--- src/rtl/block_assign_pkg.sv ---
// Shared constants for block_assign_pipe: default operand and counter widths,
// plus the pipeline depth. The depth is also the number of rising edges from
// input acceptance to a valid result when the consumer is always ready.
package block_assign_pkg;

    localparam int BAP_WIDTH  = 8;
    localparam int BAP_CNT_W  = 16;
    localparam int PIPE_DEPTH = 2;

endpackage : block_assign_pkg

--- src/rtl/block_assign_stage.sv ---
// One valid-tagged register stage. When ld is high, the valid flag follows
// valid_in. The data register captures data_in only when the incoming word is
// valid. This keeps the data stable across bubbles. Reset is synchronous and
// active high.
module block_assign_stage #(
    parameter int DW = 8
) (
    input  logic          clk,
    input  logic          rst,
    input  logic          ld,
    input  logic          valid_in,
    input  logic [DW-1:0] data_in,
    output logic          valid_q,
    output logic [DW-1:0] data_q
);

    logic          r_valid;
    logic [DW-1:0] r_data;

    // Valid flag and data register, with reset taking priority over ld.
    always_ff @(posedge clk) begin
        if (rst) begin
            r_valid <= 1'b0;
            r_data  <= '0;
        end else if (ld) begin
            r_valid <= valid_in;
            if (valid_in) begin
                r_data <= data_in;
            end
        end
    end

    assign valid_q = r_valid;
    assign data_q  = r_data;

endmodule : block_assign_stage

--- src/rtl/block_assign_pipe.sv ---
// block_assign_pipe: y = (a & b) | (c ^ d) in two registered stages, with a
// valid/ready handshake on both sides.
// Stage 1 holds {a & b, c ^ d}. Stage 2 holds their OR.
// The pipeline can hold at most two results, one per stage.
// in_ready depends combinationally on out_ready, so a full pipeline can
// accept a new input in the same cycle that it delivers a result.
// Optional feature: define BLOCK_ASSIGN_PIPE_CNT_EN to add a CNT_W-bit count
// of delivered results on the result_cnt output. The count wraps.
module block_assign_pipe
    import block_assign_pkg::*;
#(
    parameter int WIDTH = BAP_WIDTH
`ifdef BLOCK_ASSIGN_PIPE_CNT_EN
    ,
    parameter int CNT_W = BAP_CNT_W
`endif
) (
    input  logic             clk,
    input  logic             rst,
    input  logic             in_valid,
    output logic             in_ready,
    input  logic [WIDTH-1:0] a,
    input  logic [WIDTH-1:0] b,
    input  logic [WIDTH-1:0] c,
    input  logic [WIDTH-1:0] d,
    output logic             out_valid,
    input  logic             out_ready,
    output logic [WIDTH-1:0] y,
    output logic             busy
`ifdef BLOCK_ASSIGN_PIPE_CNT_EN
    ,
    output logic [CNT_W-1:0] result_cnt
`endif
);

    logic               w_s1_valid;
    logic [2*WIDTH-1:0] w_s1_din;
    logic [2*WIDTH-1:0] w_s1_data;
    logic [WIDTH-1:0]   w_s2_din;
    logic               w_s2_ld;

    // Stage 2 can load when it is empty or when its result leaves this cycle.
    // Stage 1 can load when it is empty or when stage 2 takes its content.
    assign w_s2_ld  = ~out_valid | out_ready;
    assign in_ready = ~w_s1_valid | w_s2_ld;

    assign w_s1_din = {a & b, c ^ d};
    assign w_s2_din = w_s1_data[2*WIDTH-1:WIDTH] | w_s1_data[WIDTH-1:0];

    block_assign_stage #(.DW(2 * WIDTH)) u_stage1 (
        .clk      (clk),
        .rst      (rst),
        .ld       (in_ready),
        .valid_in (in_valid),
        .data_in  (w_s1_din),
        .valid_q  (w_s1_valid),
        .data_q   (w_s1_data)
    );

    block_assign_stage #(.DW(WIDTH)) u_stage2 (
        .clk      (clk),
        .rst      (rst),
        .ld       (w_s2_ld),
        .valid_in (w_s1_valid),
        .data_in  (w_s2_din),
        .valid_q  (out_valid),
        .data_q   (y)
    );

    assign busy = w_s1_valid | out_valid;

`ifdef BLOCK_ASSIGN_PIPE_CNT_EN
    logic [CNT_W-1:0] r_result_cnt;

    // Count output transfers. The counter wraps naturally at 2^CNT_W.
    always_ff @(posedge clk) begin
        if (rst) begin
            r_result_cnt <= '0;
        end else if (out_valid & out_ready) begin
            r_result_cnt <= r_result_cnt + CNT_W'(1);
        end
    end

    assign result_cnt = r_result_cnt;
`endif

endmodule : block_assign_pipe

--- config.mk ---
export PLATFORM = asap7
export DESIGN_NAME = block_assign_pipe
export DESIGN_NICKNAME = d
export VERILOG_FILES = /design/src/rtl/block_assign_pkg.sv /design/src/rtl/block_assign_stage.sv /design/src/rtl/block_assign_pipe.sv
export SDC_FILE = /design/constraint.sdc
export NUM_CORES = 1
export LEC_CHECK = 0
export BUFFER_PORTS_ARGS = -buffer_cell BUFx2_ASAP7_75t_R
export CAP_MARGIN = 10
export CORE_AREA = 2 2 9.7 9.9
export CORNER = BC
export CTS_BUF_LIST = BUFx2_ASAP7_75t_R BUFx4_ASAP7_75t_R BUFx8_ASAP7_75t_R
export DETAILED_ROUTE_END_ITERATION = 10
export DIE_AREA = 0 0 11.7 11.9
export SLEW_MARGIN = 20
export SYNTH_ARGS = -nofsm -noshare
export SYNTH_HDL_FRONTEND = slang
export SYNTH_SLANG_ARGS = --single-unit
--- constraint.sdc ---
# times in ps, capacitances in fF
create_clock -name clk -period 233 [get_ports clk]
set_input_delay 11.65 -clock clk [delete_from_list [all_inputs] [get_ports clk]]
set_output_delay 11.65 -clock clk [all_outputs]
set_load 2 [all_outputs]
==> metrics.md, run 1 <==
| Metric | Value |
|---|---|
| Vias/cell | `5.17` |
| Status | `completed` |
| Detailed-route via count | `1303` |
| M2 wire length | `138 um` |
| Core footprint | `57.6 um^2` |
| Clk root buf | `BUFx2` |
| Share of post-route cells with drive strength above 1 | `54.1%` |
| Post-DP HPWL | `301 um` |
| H-tree levels | `1` |
| Yosys top cell area share | `44.3%` |
| DRT Pass-1 Iters | `4` |
| First-pass GRT wire length | `593 um` |
| Initial Utilization | `29.8%` |
| Fin. Hold Viols | `0` |
| Ys async rst share | `0%` |
| Area Growth Syn to Fin | `36.9%` |
| Chip Width | `11.7 um` |
| GRT Residual Overflow | `0` |
| Post-Route Utilization | `40.8%` |
| Top FF cell, synth | `DFFHQNx1` |
| I/O Pins | `47` |
| Routed length on M3 | `168 um` |
| Die Ht | `11.9 um` |
| Pwr Density | `15000 nW/um^2` |
| Clock tree buffer depth | `2` |
| Site row count | `28` |
| Largest net degree at the start of global routing | `33` |
| Worst setup SP type | `flop` |
| HP Class | `in -> reg` |
| Post-CTS sizing | `0` |
| Syn Inst Count | `131` |
| Top cells by area, synth | `DFFHQNx1 44%, OA211x2 11%, XNOR2x2 7.5%, INVx1 7.1%, OA21x2 5.4%` |
| Fmax | `5200 MHz` |
| Reg clk slew, reported paths | `31 ps` |
| Initial drt markers | `32` |
| Later-pin clock latency in the skew report | `37 ps` |
| # DRC | `0` |
| VDD IR max | `3470 uV` |
| Endpoint type of the worst setup path | `flop` |
| #FFs+latches synth | `26` |
| Leak | `0.0139 uW` |
| Final setup violation count | `0` |
| CP Max Fanout | `32` |
| Number of global-route vias before repair | `1314` |
| Synth Warn # | `1` |
| Crit share post-route | `82.5%` |
| Sink Count | `26` |
| Post-synth top cells | `28 x INVx1, 26 x DFFHQNx1, 16 x OA211x2` |
| Post-synthesis sequential area ratio | `44.3%` |
| Final Max Tran Viols | `0` |
| Aggregate global-route resource usage | `3.29%` |
| Yosys top cell by area | `DFFHQNx1` |
| Post-synthesis cell area | `17.1 um^2` |
| RSZ-0062 raised after global routing | `false` |
| Count of input and output buffers | `46` |
| Arr. time, crit path | `224 ps` |
| Synthesized area per cell | `0.131 um^2` |
| Routability congestion estimate from global placement | `0.501` |
| Area after DPL | `21.6 um^2` |
| Worst slew margin | `65.3%` |
| Cts bufs inserted | `3` |
| Worst EP required | `264 ps` |
| Critical path class | `reg -> reg` |
| Count leader, synth | `INVx1` |
| Unique masters post-synth | `16` |
| Power, Total | `352 uW` |
| Final wirelength | `376 um` |
| Nets | `233` |
| CTS tree | `built` |
| Routed length on M4 | `28 um` |
| Diode count | `0` |
| Clock skew | `2.54 ps` |
| Max cap viols | `0` |
| Fin area | `23.5 um^2` |
| DRT antenna net count | `0` |
| TNS Setup | `0 ps` |
| Least-Margin Pin Slew | `111 ps` |
| Die ar. | `139 um^2` |
| Routed WL per cell | `1.49 um` |
| Post-CTS setup buffers | `0` |
| Post-route minimum period | `192 ps` |
| Syn_nets | `167` |
-- kinds of logic (layout without fill, tap and decap cells) --
group	after synthesis	after routing	synth area share (%)
simple gates	36	36	19.4
buf+inv	34	99	10.6
compound gates	27	27	18.2
flops	26	26	44.3
xor+xnor	8	8	7.49
-- worst paths after layout --
kind                                    from                               end  slack [ps]  depth (start not counted)
max            u_stage2.valid_q$_SDFFE_PP0P_  u_stage1.data_q[11]$_SDFFE_PP0P_          41                          4
min                                     b[5]  u_stage1.data_q[13]$_SDFFE_PP0P_           9                          4
max reg2reg    u_stage2.valid_q$_SDFFE_PP0P_  u_stage1.data_q[11]$_SDFFE_PP0P_          41                          4
min reg2reg  u_stage1.data_q[0]$_SDFFE_PP0P_   u_stage1.data_q[0]$_SDFFE_PP0P_          53                          2
-- registers in the layout, indices dropped and copies added (netlist names) --
name              cells
u_stage1.valid_q      1
u_stage2.data_q       8
u_stage1.data_q      16
u_stage2.valid_q      1
-- layout make-up --
type	instances	area [um^2]
Fill cell	320	34.1
Multi-Input combinational cell	71	7.73
Sequential cell	26	7.58
Timing Repair Buffer	67	4.90
Tap cell	56	1.63
Inverter	28	1.22
Clock buffer	4	0.394
-- stage by stage --
step | setup slack, ps | cells | hold slack [ps]
2_1_floorplan | 82.0 | 131 | 6.38
3_3_place_gp | 55.3 | 228 | 20.3
3_5_place_dp | 53.1 | 228 | 20.4
4_1_cts | 43.1 | 252 | 8.03
5_1_grt | 36.0 | 252 | 7.01
6_report | 40.7 | 252 | 8.62
-- worst max-delay path, cell delays in order, from the launching register on --
cell and delay, ps:
DFFHQNx1 58, OA31x2 68, AND3x1 24, BUFx2 13, OA21x2 14
-- cell usage in the layout (no fill, tap or decap), drive strengths merged --
master and n:
INV 28, OA31 1, OA21 9, AND3 8
OR3 1, OR4 8, BUF 71, AOI21 1
NAND2 9, NOR2 10, XNOR2 8, DFFHQN 26
OA211 16
-- report_power, final --
group / internal [uW] / total, uW / switching [uW]
logic: 45.8 / 79.0 / 33.2
registers: 181 / 185 / 4.81
clock network: 37.0 / 87.3 / 50.2
total: 264 / 352 / 88.2
-- timing repair --
item | in CTS | in global routing
setup endpoints to repair | 0 | 0
hold endpoints to repair | 9 | 0
hold buffers | 20 | 0
-- layer usage --
| layer | vias to the layer above | share of wire (%) | global-route usage [%] |
|---|---|---|---|
| M3 | 75 | 45 | 6.46 |
| M7 | - | 0 | 0 |
| M6 | 0 | 0 | 0 |
| M4 | 30 | 7.4 | 1.41 |
| M5 | 0 | 11 | 2.31 |
| M1 | 557 | - | - |
| M2 | 641 | 37 | 5.99 |
(Power assumes the default switching activity.)
==> run 2, diff against run 1 <==
==> constraint.sdc (replaced) <==
# times in ps, capacitances in fF
create_clock -name clk -period 200 [get_ports clk]
set_input_delay 10 -clock clk [delete_from_list [all_inputs] [get_ports clk]]
set_output_delay 10 -clock clk [all_outputs]
set_load 2 [all_outputs]
==> metrics.md, run 2 (synthesized netlist as in run 1, its figures left out) <==
| Metric | Value |
|---|---|
| Worst R2R End | `u_stage1.data_q[11]$_SDFFE_PP0P_` |
| Die ar. | `139 um^2 (unchanged)` |
| I/O Pins | `47 (unchanged)` |
| Launch point of the worst reg-to-reg path | `u_stage2.valid_q$_SDFFE_PP0P_` |
| Max cap viols | `0 (unchanged)` |
| Initial Utilization | `29.8% (unchanged)` |
| Combinational power share | `23.1% (+0.6 points)` |
| Most common cell after layout, fill and taps aside | `BUFx2` |
| Switch Pwr | `103 uW (+17%)` |
| DRT Pass-1 Iters | `3 (-1)` |
| Routed length on M3 | `158 um (-6.0%)` |
| Sink Count | `26 (unchanged)` |
| M2 wire length | `135 um (-2.2%)` |
| Endpoint type of the worst setup path | `flop` |
| DRT antenna net count | `0 (unchanged)` |
| H-tree levels | `1 (unchanged)` |
| R2r setup slk | `31 ps (-10 ps)` |
| Final wirelength | `371 um (-1.3%)` |
| Sequential Power Share | `52.2% (-0.5 points)` |
| Nets | `236 (+1.3%)` |
| Area Growth Syn to Fin | `39.2%` |
| Largest net degree at the start of global routing | `26 (-21%)` |
| Switch share | `25.0% (-0.090 points)` |
| Crit share post-route | `84.4% (+1.9 points)` |
| Routed length on M4 | `29 um (+3.6%)` |
| Worst EP required | `231 ps (-33 ps)` |
| Diode count | `0 (unchanged)` |
| VDD IR max | `4250 uV (+23%)` |
| Worst R2R Path Depth | `5 (+1)` |
| Worst slew margin | `66.5% (+1.2 points)` |
| Post-DP HPWL | `305 um (+1.4%)` |
| Chip Width | `11.7 um (unchanged)` |
| Status | `completed` |
| Arr. time, crit path | `200 ps (-23 ps)` |
| Vias/cell | `5.14 (-0.57%)` |
| TNS Setup | `0 ps (unchanged)` |
| Worst setup margin | `31.1 ps (-9.54 ps)` |
| Final non-filler cell total | `255 (+1.2%)` |
| Post-CTS sizing | `0 (unchanged)` |
| Critical path class | `reg -> reg` |
| # DRC | `0 (unchanged)` |
| Number of hold buffers added after cts | `20 (unchanged)` |
| Post-route minimum period | `169 ps (-23.5 ps)` |
| Worst Hold Launch | `b[4]` |
| Max reg flops | `16 (unchanged)` |
| Least-Margin Pin Slew | `107 ps (-3.82 ps)` |
| Routability congestion estimate from global placement | `0.512 (+2.3%)` |
| Count of input and output buffers | `46 (unchanged)` |
| Clk pwr share | `24.6% (-0.2 points)` |
| Final Max Tran Viols | `0 (unchanged)` |
| Worst setup SP type | `flop` |
| Initial drt markers | `26 (-19%)` |
| Most frequent cells in the layout | `69 x BUFx2, 28 x INVx1, 26 x DFFHQNx1` |
| Cts bufs inserted | `3 (unchanged)` |
| Fillers | `324 (+1.3%)` |
| CTS tree | `built` |
| Leak | `0.0143 uW (+2.7%)` |
| Internal power | `309 uW (+17%)` |
| Fin. Hold Viols | `0 (unchanged)` |
| First-pass GRT wire length | `596 um (+0.51%)` |
| Pwr Density | `17300 nW/um^2 (+15%)` |
| Power, Total | `412 uW (+17%)` |
| Crit path to | `u_stage1.data_q[11]$_SDFFE_PP0P_` |
| Later-pin clock latency in the skew report | `36 ps (about the same)` |
| Core footprint | `57.6 um^2 (unchanged)` |
| Site row count | `28 (unchanged)` |
| HP Class | `in -> reg` |
| Aggregate global-route resource usage | `3.36% (+0.070 points)` |
| Reg clk slew, reported paths | `32 ps (about the same)` |
| Post-CTS setup buffers | `0 (unchanged)` |
| Inst Count DP | `231 (+1.3%)` |
| Pre-CTS WS | `41.9 ps (-11.2 ps)` |
| Die Ht | `11.9 um (unchanged)` |
| Clock skew | `2.14 ps (-0.399 ps)` |
| Detailed-route via count | `1311 (+0.61%)` |
| Final setup violation count | `0 (unchanged)` |
| Clock tree buffer depth | `2 (unchanged)` |
| Critical Path Start | `u_stage2.valid_q$_SDFFE_PP0P_` |
| GRT Residual Overflow | `0 (unchanged)` |
| Share of post-route cells with drive strength above 1 | `54.8% (+0.69 points)` |
| RSZ-0062 raised after global routing | `false` |
| Clk root buf | `BUFx2` |
| Fmax | `5920 MHz (+14%)` |
| Routed WL per cell | `1.45 um (-2.5%)` |
| CP Max Fanout | `16 (-50%)` |
| Number of global-route vias before repair | `1377 (+4.8%)` |
run 2: changes by cell type in the layout (fill, tap and decap cells not counted):
| cell | before | now |
|---|---|---|
| BUFx3 | 1 | 2 |
| BUFx6f | 0 | 2 |
run 2: power groups by stage:
stage	Sequential (uW)	Combinational [uW]	Clock, uW
after floorplan	223	59.5	0
after global routing	216	101	109
after global placement	223	88.6	0
final	215	95.4	102
after CTS	215	96.5	102
after detailed placement	223	88.5	0
run 2: worst min-delay path by stage:
stage | end | depth (start not counted)
after global routing | u_stage1.data_q[8]$_SDFFE_PP0P_ | 4
after CTS | u_stage1.data_q[13]$_SDFFE_PP0P_ | 4
after detailed placement | u_stage1.valid_q$_SDFFE_PP0P_ | 2
final | u_stage1.data_q[12]$_SDFFE_PP0P_ | 4
after global placement | u_stage1.valid_q$_SDFFE_PP0P_ | 2
after floorplan | u_stage1.valid_q$_SDFFE_PP0P_ | 1
run 2: cell type report:
class / instances / area [um^2] / area share, %
multi-input combinational: 71 / 7.73 / 32.4
sequential: 26 / 7.58 / 31.8
timing repair buffer: 70 / 5.28 / 22.1
tap: 56 / 1.63 / 6.85
inverter: 28 / 1.22 / 5.14
clock buffer: 4 / 0.394 / 1.65
run 2: metrics by stage:
| step | cell area, um^2 | utilization (%) | hold WS [ps] |
|---|---|---|---|
| 3_5_place_dp | 22.0 | 38.2 | 19.2 |
| 5_1_grt | 23.8 | 41.4 | 5.37 |
| 3_3_place_gp | 22.0 | 38.2 | 19.0 |
| 4_1_cts | 23.8 | 41.4 | 6.28 |
| 2_1_floorplan | 17.1 | - | 4.73 |
| 6_report | 23.8 | 41.4 | 6.85 |
run 2: critical path: stages (launching register included):
cell and delay [ps]:
DFFHQNx1 45, OA31x2 46, BUFx6f 24, AND3x1 18, BUFx2 13, OA21x2 14
run 2: layer usage:
metal | GRT usage (%) | vias up | part of all wire, %
M1 | - | 563 | -
M2 | 6.37 | 652 | 36
M3 | 6.24 | 66 | 43
M4 | 1.38 | 30 | 7.8
M5 | 2.61 | 0 | 13
M6 | 0 | 0 | 0
M7 | 0 | - | 0
